[src/rtl/noc_pkg.sv]
// Shared NoC definitions: default sizes, lock FSM state encoding and a clog2 helper.
package noc_pkg;

  localparam int unsigned NOC_N_REQ   = 4;
  localparam int unsigned NOC_CREDITS = 4;

  typedef enum logic {
    ST_IDLE   = 1'b0,
    ST_LOCKED = 1'b1
  } arb_state_e;

  // Ceiling log2, never less than 1 so that derived vectors stay legal.
  function automatic int unsigned clog2(input int unsigned value);
    int unsigned res;
    int unsigned v;
    res = 0;
    v   = (value > 0) ? value - 1 : 0;
    while (v > 0) begin
      res = res + 1;
      v   = v >> 1;
    end
    return (res == 0) ? 1 : res;
  endfunction

endpackage

[src/rtl/rr_arbiter.sv]
// Round-robin arbiter: one-hot grant to the first requester after ptr, wrapping.
module rr_arbiter
  import noc_pkg::*;
#(
  parameter int unsigned N_REQ = NOC_N_REQ
) (
  input  logic [N_REQ-1:0]        req,
  input  logic [clog2(N_REQ)-1:0] ptr,
  output logic [N_REQ-1:0]        grant
);

  localparam int unsigned PW = clog2(N_REQ);

  // Scan indices ptr+1 .. ptr+N_REQ (mod N_REQ); the first active request wins.
  always_comb begin
    int unsigned   idx;
    logic [PW-1:0] idx_w;
    logic          found;
    grant = '0;
    found = 1'b0;
    idx   = 0;
    idx_w = '0;
    for (int unsigned k = 1; k <= N_REQ; k++) begin
      idx = 32'(ptr) + k;
      if (idx >= N_REQ) idx = idx - N_REQ;
      idx_w = PW'(idx);
      if (!found && req[idx_w]) begin
        grant[idx_w] = 1'b1;
        found        = 1'b1;
      end
    end
  end

endmodule

[src/rtl/output_port_arbiter.sv]
// Output port arbiter: round-robin selection of input FIFOs onto one credit-flow-
// controlled link. Define OUTPUT_PORT_ARBITER_LOCK_EN to enable wormhole locking
// (a head flit locks the link to its requester until that requester sends a tail).
module output_port_arbiter
  import noc_pkg::*;
#(
  parameter int unsigned N_REQ   = NOC_N_REQ,
  parameter int unsigned CREDITS = NOC_CREDITS
) (
  input  logic                    clk,
  input  logic                    rst_n,
  input  logic [N_REQ-1:0]        empty,
  input  logic [N_REQ-1:0]        tail,
  input  logic                    ret,
  output logic [N_REQ-1:0]        read,
  output logic                    val,
  output logic [clog2(N_REQ)-1:0] sel,
  output logic                    credit_err
);

  localparam int unsigned   SW       = clog2(N_REQ);
  localparam int unsigned   CW       = clog2(CREDITS + 1);
  localparam logic [CW-1:0] CRED_MAX = CW'(CREDITS);
  localparam logic [SW-1:0] LAST_RST = SW'(N_REQ - 1);

  logic [CW-1:0]    credit_q, credit_d;
  logic [SW-1:0]    last_q, last_d;
  logic [SW-1:0]    sel_q, sel_d;
  logic             val_q, val_d;
  logic             err_q, err_d;
  logic [N_REQ-1:0] req;
  logic [N_REQ-1:0] grant;
  logic [SW-1:0]    win_idx;
  logic             send;

`ifdef OUTPUT_PORT_ARBITER_LOCK_EN
  arb_state_e    state_q, state_d;
  logic [SW-1:0] owner_q, owner_d;

  // While a packet is in flight only its owner may request the link.
  always_comb begin
    req = ~empty;
    if (state_q == ST_LOCKED) begin
      req          = '0;
      req[owner_q] = ~empty[owner_q];
    end
  end

  // Lock FSM next state: head flits lock the link, the owner's tail releases it.
  always_comb begin
    state_d = state_q;
    owner_d = owner_q;
    if (send) begin
      case (state_q)
        ST_IDLE: begin
          if (!tail[win_idx]) begin
            state_d = ST_LOCKED;
            owner_d = win_idx;
          end
        end
        ST_LOCKED: begin
          if (tail[win_idx]) state_d = ST_IDLE;
        end
        default: state_d = ST_IDLE;
      endcase
    end
  end

  // Lock FSM state register.
  always_ff @(posedge clk or negedge rst_n) begin
    if (!rst_n) begin
      state_q <= ST_IDLE;
      owner_q <= '0;
    end else begin
      state_q <= state_d;
      owner_q <= owner_d;
    end
  end
`else
  logic unused_tail;
  assign unused_tail = ^tail;
  assign req         = ~empty;
`endif

  rr_arbiter #(
    .N_REQ (N_REQ)
  ) u_rr_arbiter (
    .req   (req),
    .ptr   (last_q),
    .grant (grant)
  );

  // Encode the one-hot grant into a mux index.
  always_comb begin
    win_idx = '0;
    for (int unsigned i = 0; i < N_REQ; i++) begin
      if (grant[i]) win_idx = SW'(i);
    end
  end

  // A flit leaves only with a credit in hand; nothing moves while reset is held.
  assign send = rst_n && (credit_q != '0) && (|grant);
  assign read = send ? grant : '0;

  // Credit accounting, pointer update and link-side output staging.
  always_comb begin
    credit_d = credit_q;
    last_d   = last_q;
    sel_d    = sel_q;
    val_d    = send;
    err_d    = err_q;
    if (send) begin
      last_d = win_idx;
      sel_d  = win_idx;
    end
    if (send && !ret) begin
      credit_d = credit_q - CW'(1);
    end else if (ret && !send) begin
      if (credit_q == CRED_MAX) err_d = 1'b1;
      else                      credit_d = credit_q + CW'(1);
    end
  end

  // Datapath registers.
  always_ff @(posedge clk or negedge rst_n) begin
    if (!rst_n) begin
      credit_q <= CRED_MAX;
      last_q   <= LAST_RST;
      sel_q    <= '0;
      val_q    <= 1'b0;
      err_q    <= 1'b0;
    end else begin
      credit_q <= credit_d;
      last_q   <= last_d;
      sel_q    <= sel_d;
      val_q    <= val_d;
      err_q    <= err_d;
    end
  end

  assign val        = val_q;
  assign sel        = sel_q;
  assign credit_err = err_q;

endmodule

[config.mk]
export PLATFORM = ihp-sg13g2
export DESIGN_NAME = output_port_arbiter
export DESIGN_NICKNAME = d
export VERILOG_FILES = /design/src/rtl/noc_pkg.sv /design/src/rtl/rr_arbiter.sv /design/src/rtl/output_port_arbiter.sv
export SDC_FILE = /design/constraint.sdc
export NUM_CORES = 1
export LEC_CHECK = 0
export BUFFER_PORTS_ARGS = -buffer_cell sg13g2_buf_2
export CORE_AREA = 18 18 81 84
export CTS_BUF_LIST = sg13g2_buf_16
export DETAILED_ROUTE_END_ITERATION = 10
export DIE_AREA = 0 0 99 102
export PLACE_DENSITY_LB_ADDON = 0.2
export SLEW_MARGIN = 0
export SYNTH_ARGS = -nofsm -noshare
export SYNTH_HDL_FRONTEND = slang
export SYNTH_SLANG_ARGS = --single-unit
[constraint.sdc]
create_clock -name clk -period 1 [get_ports clk]
set_clock_uncertainty 0.15 [all_clocks]
set_input_delay 0.1 -clock clk [delete_from_list [all_inputs] [get_ports clk]]
set_output_delay 0.1 -clock clk [all_outputs]
set_load 0.005 [all_outputs]
---- Word level (Yosys, flattened, before mapping) ----
Cells that the tools add are included.
storage, ports and cells
  register bits after elaboration ......... 9
  bits of input ports ..................... 11
  output and inout bits ................... 8
  word-level logic and storage cells ...... 89
cells by class
  $add $sub $neg .......................... 10
  magnitude comparators ................... 12
  eq/ne operators ......................... 2
  multiplexer cells ....................... 34
  bitwise logic cells ..................... 5
  reduce and logical (&&, ||, !) cells .... 21
operators by type and width
  operator                                             count
  two-way mux 4 bit                                    5
  < comparator 2 x 3 -> 1 bit, second input constant   4
  two-way mux 1 bit                                    12
  two-way mux 2 bit                                    6
  OR 4 bit                                             3
  logical AND 1 bit                                    11
  >= comparator 3 bit, second input constant           3
  two-way mux 3 bit                                    3
  binary-select mux 1 bit (select 2 bit)               4
  demux 1 bit (select 2 bit)                           4
  >= comparator 2 x 1 -> 1 bit, second input constant  4
  subtractor 2 x 1 -> 2 bit, second input constant     4
  adder 2 x 2 -> 3 bit, second input constant          2
  logical NOT 1 bit                                    5
  adder 2 x 3 -> 4 bit, second input constant          1
  >= comparator 4 x 3 -> 1 bit, second input constant  1
  NOT 4 bit                                            1
  OR reduction 4 bit                                   1
  adder 2 x 1 -> 3 bit, second input constant          1
  adder 3 x 1 -> 3 bit, second input constant          1
  == test 3 bit, second input constant                 1
  AND reduction 3 bit                                  1
  nonzero test 3 bit                                   1
  subtractor 3 x 1 -> 3 bit, second input constant     1
  4 further kinds                                      4

---- Depth between registers and ports, before layout ----
Gate-level depths: netlist of run 1.
  word-level depth ........................ 21
  gate-level depth with buffers ........... 4
  gate-level depth less buffers ........... 4

---- Modules after synthesis ----
From an unflattened synthesis of run 1, not the netlist that was laid out.
unflattened totals
  cell total of the unflattened synthesis .. 87
  area, all modules ....................... 1141.1 µm²
by module, submodules not included
  module               instances  cells an instance  area each (µm²)  seq. area each (µm²)
  output_port_arbiter  1          65                 948.8            440.9
  rr_arbiter           1          22                 192.3            0.0

---- Worst setup path after synthesis of run 1 ----
OpenSTA, ideal clock, no wires.
  path kind ............................... register to register
  start ................................... register credit_q[2]
  end ..................................... register last_q[0]
  library setup time ...................... 0.118 ns
  arrival time ............................ 0.762 ns
  data required time ...................... 0.732 ns
  path slack .............................. -0.029 ns
  cell stages (with the launch flop) ...... 5
  path buffers ............................ 0
  period minus slack after synthesis ...... 1.029 ns
  cells stage by stage .................... dfrbpq_1 -> nand2b_1 -> o21ai_1 -> nand2b_1 -> a21o_1
on the way
  cells in the longest elaborated chain, start to end .. 3
ends and longest elaborated chain
  what                             RTL line                    text
  start: declaration               output_port_arbiter.sv:26   logic [CW-1:0] credit_q, credit_d;
  start signal: assignment         output_port_arbiter.sv:133  credit_q <= credit_d;
  nonzero test 3 bit               output_port_arbiter.sv:102  assign send = rst_n && (credit_q != '0) && (|grant);
  logical AND 1 bit (2 in series)  output_port_arbiter.sv:102
  end signal: assignment           output_port_arbiter.sv:134  last_q <= last_d;
  end: declaration                 output_port_arbiter.sv:27   logic [SW-1:0] last_q, last_d;
No other way between the ends.
A chain may end at the register's enable or synchronous reset.

---- Worst setup path after layout of run 1 ----
  start ................................... register last_q[1]
  end ..................................... output read[0]
on the way
  cells in the longest elaborated chain, start to end .. 18
  elaborated cells on any way between the ends .. 63
  classes of those cells .................. add/sub: 8; order compare: 12; mux: 28; bitwise: 3; reduce/logical: 12
ends and longest elaborated chain
  what                                                                           RTL line                    text
  parallel branches: the longest is 14 deep, another holds adder 2 x 1 -> 3 bit  -
  two-way mux 4 bit *                                                            rr_arbiter.sv:27            if (!found && req[idx_w]) begin
  OR reduction 4 bit                                                             output_port_arbiter.sv:102
  logical AND 1 bit                                                              output_port_arbiter.sv:102
  two-way mux 4 bit *                                                            output_port_arbiter.sv:103  assign read = send ? grant : '0;
  end: declaration                                                               output_port_arbiter.sv:15   output logic [N_REQ-1:0] read,
Every way passes the cells marked *. The select of a mux whose other input is x is not followed.

==> metrics, run 1 <==
DRT Pass-1 Iters=4; Fill cells=between 200 and 300; setup ws final=-41.13 ps; P_leak=~160 nW; CP Depth=5; Reg2Reg Setup Slack=-30 ps; Final min period=1041 ps; GP Congestion=about 0.45; DR vias=roughly 630; violated checks=negative setup slack; clock transition at the registers of the reported paths=around 20 ps; Worst path max stage delay=around 190 ps; fin crit share=104.1%; critical path type=reg -> out; Setup TNS=-157.8 ps; final WL=~2300 µm; starting DRC count in detailed routing=34; n_diodes=0; worst setup path start=last_q[1]$_DFFE_PN1P_; antenna viol nets, final=0; Main synth FF type=dfrbpq_1; Cell variety after synth=22; Hold WS=~130 ps; die footprint=just over 10,000 µm²; GR Overflow Total=0; DRC=0; pins over their fanout limit=0; Cell Area, Synth=~1000 µm²; RSZ-0062 raised after global routing=yes; Post-synth top cells=a21oi_1, dfrbpq_1; Metal3 Track Usage GR=5.240%; GRT Util Overall=approximately 3.5%; WP data arrival=790 ps; r2r startpoint=credit_q[0]$_DFFE_PN0P_; critical-path cell list=inv_2, o21ai_1, a221oi_1, nor2b_1, buf_2; Gate power share=32.4%; Cell Int Power=about 1.5 mW; synthesized net count=a little over 80; DP HPWL=1795 µm; outcome=complete, but fails checks; Initial Util=between 20% and 30%; Placement Cell Area=~1300 µm²; TritonCTS clock tree=done; Achievable Freq=slightly below 1 GHz; final setup fails=6; number of nets in the layout=124; # rows=17; Worst-Skew Late Latency=120 ps; grt Metal4 use=0%; Yosys top cell area share=between 40% and 50%; pre-CTS setup slack=-71.12 ps; CTS H-tree depth=1; first-pass GRT wire length=about 3900 µm; die width=between 90 and 100 µm; synth-to-layout area growth=49.91%; sequential area share after synthesis=between 40% and 50%; Buffers & Inverters on Critical Path=2; DR vias/cell=approximately 5.6; clock buffer depth=2; synth warn=1; initial antenna violation count=0; busiest grt layer=Metal2; layout cell share with drive strength beyond 1=~32%; clk sinks=9; Hold Vio Cnt, Final=0; Flop pwr share=around two fifths; # Max-Cap Violations=0; crit-path leading delay family=compound AO/OA/AOI/OAI gates; Slew Viols, Final=0; crit path capture type=output pin; GRT Metal2 Usage=under 10%; CP required=around 750 ps; Psw=slightly below 0.5 mW; clock root cell=buf_16; Tapcells=0; CP Max Fanout=5; VDD IR max=6.206 mV; mean post-synth cell area=14.54 µm²; Least-Margin Pin Slew=about 170 ps; io pins=19; vias in the first global route=654; startpoint types=register; chip height=just over 100 µm; power density over the cells=1261 nW/µm²; flops & latches, synth=9; largest cells by area after synthesis=dfrbpq_1, a21oi_1, a21o_1; part of the power in the clock network=between 20% and 30%; top-count cell post-synth=a21oi_1; Max-Slew Margin vs Limit=between 90 and 100%; # port buffers=14; leading area contributor after synthesis=dfrbpq_1; sw frac=around 25%; TritonCTS buffer count=3; Hold WC Path Type=reg -> reg; largest net degree at the start of global routing=9; Slowest-stage cell, CP=dfrbpq_2; Mapped Cells=between 70 and 80; post-route cell area=1569 µm²; Setup crit end=read[0]; wire per inst=about 20 µm; overall power=between 1.5 and 2 mW; Core Region=between 4000 and 5000 µm²; reg2reg path depth=6; RR Endpoint=last_q[0]$_DFFE_PN1P_
==> state kept, by name, summed over array words and instances (netlist names) <==
signal	count
credit_err	1
credit_q	3
last_q	2
sel	2
val	1
==> stage by stage <==
step	util (%)	instances
finish	39.14	112
global route	39.14	112
CTS	38.37	110
detailed placement	33.57	105
global placement	33.57	105
floorplan	-	72
==> cells by family after synthesis <==
kind of cell | count (synthesis) | share of synthesized area (%)
AND/OR/NAND/NOR | 30 | 27.21
AO/OA/AOI/OAI | 25 | 24.43
flip-flops | 9 | 42.12
buffers and inverters | 6 | 3.120
XOR/XNOR | 1 | 1.387
multiplexers | 1 | 1.733
==> cell type report <==
class / instances / area [µm²] / area share [%]
sequential: 9 / 448.2 / 28.55
inverter: 6 / 34.47 / 2.197
multi-input combinational: 57 / 611.5 / 38.96
clock buffer: 3 / 136.1 / 8.670
timing repair buffer: 36 / 333.9 / 21.27
clock inverter: 1 / 5.443 / 0.3468
==> cell usage in the layout (no fill, tap or decap), drive strengths merged <==
master  instances
a21o            5
a21oi          10
a221oi          1
a22oi           3
and2            4
and3            1
and4            1
buf            39
dfrbpq          9
inv             7
mux2            1
nand2           2
nand2b          6
nand3           1
nand3b          1
nand4           1
nor2            2
nor2b           2
nor3            6
nor4            2
o21ai           6
or2             1
xnor2           1
==> power groups by stage <==
stage	sequential (mW)	combinational (mW)	clock, mW
3_3_place_gp	0.766	0.562	0
3_5_place_dp	0.768	0.572	0
2_1_floorplan	0.798	0.291	0
5_1_grt	0.795	0.720	0.588
6_report	0.776	0.642	0.561
4_1_cts	0.779	0.624	0.568
==> worst reg2reg max path, stage delays in order (launching register included) <==
cell	delay [ps]
dfrbpq_2	180
nand2b_1	70
o21ai_1	90
buf_2	100
buf_1	70
nor4_2	150
a21o_1	100
==> timing repair <==
item,CTS,global route
setup buffers,1,2
hold buffers,0,0
gates resized for setup,7,4
setup endpoints to repair,7,12
pin swaps,5,3
==> layer usage <==
metal   vias up  wire, µm
Metal4        0         8
Metal1      351         -
Metal3        4       903
Metal5        -         0
Metal2      271      1370
==> worst min path at each step <==
stage	startpoint	end	slack, ps	cells past startpoint
floorplan	rst_n	credit_err$_DFFE_PN0P_	50	0
global placement	credit_err$_DFFE_PN0P_	credit_err$_DFFE_PN0P_	130	1
detailed placement	credit_err$_DFFE_PN0P_	credit_err$_DFFE_PN0P_	130	1
CTS	ret	credit_q[0]$_DFFE_PN0P_	130	4
global route	credit_err$_DFFE_PN0P_	credit_err$_DFFE_PN0P_	150	1
finish	credit_err$_DFFE_PN0P_	credit_err$_DFFE_PN0P_	130	1
Note: power is estimated with default switching activity, not from simulation.
==> run 2, diff against run 1 <==
--- a/config.mk
+++ b/config.mk
@@ -5,7 +5,7 @@
 export SDC_FILE = /design/constraint.sdc
 export NUM_CORES = 1
 export LEC_CHECK = 0
-export BUFFER_PORTS_ARGS = -buffer_cell sg13g2_buf_2
+export BUFFER_PORTS_ARGS = -buffer_cell sg13g2_buf_4
 export CORE_AREA = 18 18 81 84
 export CTS_BUF_LIST = sg13g2_buf_16
 export DETAILED_ROUTE_END_ITERATION = 10
==> metrics, run 2 (synthesis gave the netlist of run 1 again) <==
outcome=complete, but fails checks; violated checks=negative setup slack; die width=between 90 and 100 µm; Seq. cell area=~450 µm²; Max-Slew Margin vs Limit=between 90% and 100%; Buffers & Inverters on Critical Path=2; Fill cells=approximately 260; VDD IR max=~4.2 mV; DR vias=630; number of nets in the layout=~120; TritonCTS clock tree=done; CP Depth=5; final WL=2321 µm; CP Max Fanout=4; first-pass GRT wire length=just under 4000 µm; starting DRC count in detailed routing=70; # rows=17; clk sinks=9; TritonCTS buffer count=3; largest net degree at the start of global routing=9; vias in the first global route=661; GP Congestion=0.4548; die footprint=between 10,000 and 15,000 µm²; r2r startpoint=credit_q[0]$_DFFE_PN0P_; # Max-Cap Violations=0; pins over their fanout limit=0; startpoint types=register; Setup crit end=read[1]; Largest register FFs=3; initial antenna violation count=0; critical path type=reg -> out; Hold Vio Cnt, Final=0; GRT Util Overall=under 10%; area occupied by multi-input gates=633.2 µm²; CP required=750 ps; setup ws final=-92.40 ps; commonest non-fill, non-tap cell in the layout=buf_4; post-route insts no fill=111; Slowest-stage cell, CP=o21ai_1; Worst-Skew Late Latency=approximately 120 ps; layout cell share with drive strength beyond 1=32.43%; Hold WC Path Type=in -> reg; DP HPWL=1788 µm; DR vias/cell=5.676; GR Overflow Total=0; # port buffers=14; final setup fails=8; WP data arrival=about 840 ps; fin crit share=109.2%; CTS H-tree depth=1; io pins=19; clock buffer depth=2; Setup TNS=-397.7 ps; Least-Margin Pin Slew=between 200 and 250 ps; Core Region=between 4000 and 5000 µm²; crit-path leading delay family=buffers and inverters; Largest Register=credit_q; clock root cell=buf_16; P_leak=157.8 nW; reg2reg path depth=5; pre-CTS setup slack=-65.35 ps; DRT Pass-1 Iters=4; Cells after DPL=between 100 and 150; clock transition at the registers of the reported paths=roughly 20 ps; n_diodes=0; RSZ-0062 raised after global routing=yes; power density over the cells=1223 nW/µm²; chip height=between 100 and 150 µm; Final min period=approximately 1100 ps; Achievable Freq=between 0.9 and 1 GHz; synth-to-layout area growth=56.85%; hold-fix buffer count after cts=0; wire per inst=20.91 µm; DRC=0; Hold WS=118.6 ps; antenna viol nets, final=0; critical-path cell list=nand2b_1, o21ai_1, buf_2, nor3_2, buf_4; Tapcells=0; Worst path max stage delay=around 190 ps; worst setup path start=credit_q[0]$_DFFE_PN0P_; Initial Util=between 20% and 30%; Slew Viols, Final=0; RR Endpoint=last_q[0]$_DFFE_PN1P_; crit path capture type=output pin; Reg2Reg Setup Slack=-40 ps; most frequent cells in the layout=buf_4, buf_1, a21oi_1
run 2: per-stage QoR:
stage	power (mW)	util, %	area [µm²]
floorplan	1.090	-	1051
global placement	1.381	35.57	1426
detailed placement	1.395	35.57	1426
CTS	1.982	40.00	1604
global route	2.136	40.95	1642
finish	2.008	40.95	1642
run 2: worst min-delay path by stage:
stage	depth (start not counted)	startpoint	slack (ps)	endpoint
detailed placement	1	credit_err$_DFFE_PN0P_	130	credit_err$_DFFE_PN0P_
global placement	1	credit_err$_DFFE_PN0P_	130	credit_err$_DFFE_PN0P_
floorplan	0	rst_n	50	credit_err$_DFFE_PN0P_
global route	4	ret	140	credit_q[0]$_DFFE_PN0P_
CTS	4	ret	110	credit_q[0]$_DFFE_PN0P_
finish	4	ret	120	credit_q[0]$_DFFE_PN0P_
run 2: cell type report:
type | count | share of cell area [%]
clock buffer | 3 | 8.287
clock inverter | 1 | 0.3315
inverter | 6 | 1.989
multi-input combinational | 57 | 38.56
sequential | 9 | 27.18
timing repair buffer | 35 | 23.65
run 2: worst register-to-register path, stage delays in order, from the launching register on:
cell and delay (ps):
dfrbpq_2 180, nand2b_1 70, o21ai_1 120, buf_1 130, nor4_2 180, a21o_1 100
run 2: timing repair:
action	in CTS	in global routing
cloned	0	0
endpoints found under the setup margin	9	12
hold endpoints to repair	0	0
resized for setup	3	9
pin swaps	2	3
setup buffers	1	1
run 2: power by group:
group	internal, mW	switching, mW
registers	0.711	0.0645
logic	0.361	0.319
clock network	0.439	0.115
run 2: metal layers:
metal	vias up	track usage (%)	share of wire [%]	wire length, µm
Metal1	347	-	-	-
Metal2	273	9.638	62	1445
Metal3	10	4.794	36	838
Metal4	0	0	1.6	37
Metal5	-	0	0	0
==> run 3, diff against run 2 <==
--- a/config.mk
+++ b/config.mk
@@ -11,6 +11,7 @@
 export DETAILED_ROUTE_END_ITERATION = 10
 export DIE_AREA = 0 0 99 102
 export PLACE_DENSITY_LB_ADDON = 0.2
+export RECOVER_POWER = 50
 export SLEW_MARGIN = 0
 export SYNTH_ARGS = -nofsm -noshare
 export SYNTH_HDL_FRONTEND = slang
==> metrics, run 3 (synthesis gave the netlist of run 1 again) <==
clock buffer depth=2; part of the power in the clock network=between 20% and 30%; GRT Util Overall=3.484%; fin crit share=109.1%; DRT Metal2 WL=around 1500 µm; violated checks=negative setup slack; # port buffers=14; WL Metal3=816 µm; Gate power share=between 30% and 40%; # rows=17; P_leak=157.3 nW; Largest Register=credit_q; n_diodes=0; commonest non-fill, non-tap cell in the layout=buf_1; vias in the first global route=approximately 660; chip height=between 100 and 150 µm; RSZ-0062 raised after global routing=yes; Flop pwr share=between 30 and 40%; hold-fix buffer count after cts=0; DR vias=~620; final setup fails=8; GR Overflow Total=0; final WL=approximately 2300 µm; power density over the cells=1218 nW/µm²; VDD IR max=around 4.2 mV; DRC=0; crit path capture type=output pin; Largest register FFs=3; Hold WC Path Type=in -> reg; Max-Slew Margin vs Limit=92.02%; die width=~99 µm; pins over their fanout limit=0; initial antenna violation count=0; starting DRC count in detailed routing=65; TritonCTS buffer count=3; Hold WS=~120 ps; Achievable Freq=slightly above 0.9 GHz; Worst-Skew Late Latency=120 ps; TritonCTS clock tree=done; outcome=complete, but fails checks; DR vias/cell=~5.6; first-pass GRT wire length=between 3000 and 4000 µm; Slew Viols, Final=0; Core Region=4010 µm²; die footprint=10,100 µm²; clock root cell=buf_16; clock transition at the registers of the reported paths=~20 ps; Final min period=between 1000 and 1500 ps; largest net degree at the start of global routing=9; post-route insts no fill=roughly 110; critical path type=reg -> out; Psw=a little under 0.5 mW; sw frac=around 25%; critical-path cell list=nand2b_1, o21ai_1, buf_2, nor3_2, buf_4; pre-CTS setup slack=-65.35 ps; antenna viol nets, final=0; WP data arrival=between 800 and 900 ps; CP Max Fanout=4; synth-to-layout area growth=55.98%; post-route cell area=around 1600 µm²; Worst path max stage delay=between 150 and 200 ps; # Max-Cap Violations=0; GP Congestion=between 0.4 and 0.5; layout cell share with drive strength beyond 1=27.03%; startpoint types=register; Least-Margin Pin Slew=about 200 ps; Cell Int Power=around 1.5 mW; Slowest-stage cell, CP=o21ai_1; Cells after DPL=about 110; Fill cells=266; Tapcells=0; Metal4 WL=between 30 and 40 µm; DP HPWL=~1800 µm; CP required=approximately 750 ps; DRT Pass-1 Iters=4; number of nets in the layout=around 120; clk sinks=9; CTS H-tree depth=1; Placement Cell Area=roughly 1400 µm²; io pins=19; wire per inst=a little over 20 µm; most frequent cells in the layout=buf_1, buf_4, a21oi_1; Initial Util=a little over a quarter; Hold Vio Cnt, Final=0; setup ws final=-91.42 ps
## run 3: final timing paths
kind,endpoint,cells past startpoint,slack (ps),from
max in group asynchronous,sel[0]$_DFFE_PN0P_,3,210,rst_n
min,credit_q[0]$_DFFE_PN0P_,4,120,ret
min reg2reg,credit_err$_DFFE_PN0P_,1,130,credit_err$_DFFE_PN0P_
max,read[1],5,-90,credit_q[0]$_DFFE_PN0P_
max reg2reg,last_q[0]$_DFFE_PN1P_,5,-40,credit_q[0]$_DFFE_PN0P_
min in group asynchronous,credit_q[2]$_DFFE_PN1P_,2,230,rst_n
## run 3: power groups by stage
stage                     combinational (mW)  clock [mW]  sequential, mW
after CTS                              0.649       0.561           0.772
after detailed placement               0.621           0           0.774
final                                  0.666       0.554           0.768
after global routing                   0.748       0.583           0.783
after global placement                 0.610           0           0.772
after floorplan                        0.291           0           0.798
## run 3: final cells by class
type                    instances  area (µm²)  area share (%)
inverters                       6       32.66           2.000
multi-input cells              57       633.2           38.78
clock inverters                 1       5.443          0.3333
repair buffers                 35       379.2           23.22
clock buffers                   3       136.1           8.333
flip-flops and latches          9       446.3           27.33
## run 3: stage by stage
stage	setup TNS (ps)	total power, mW	utilization, %
2_1_floorplan	-34.84	1.090	-
3_3_place_gp	-254.1	1.381	35.57
3_5_place_dp	-249.9	1.395	35.57
4_1_cts	-446.8	1.982	40.00
5_1_grt	-909.7	2.114	40.72
6_report	-391.0	1.988	40.72
## run 3: what timing repair did
item	CTS	global route
setup buffers	1	1
endpoints found under the setup margin	9	12
gates cloned	0	0
hold endpoints to repair	0	0
pin swaps	2	3
gates resized for setup	3	9
## run 3: worst max-delay path, delay by kind of cell (launching register included)
family / cells / cell delay [ps]
AOI/OAI and AO/OA: 1 / 190
buffers and inverters: 2 / 230
DFF: 1 / 180
and+or+nand+nor: 2 / 130
## run 3: per-layer routing
metal	vias up	GRT usage, %	share of wire, %
Metal1	347	-	-
Metal4	0	0	1.4
Metal5	-	0	0
Metal3	6	4.794	35
Metal2	269	9.638	63
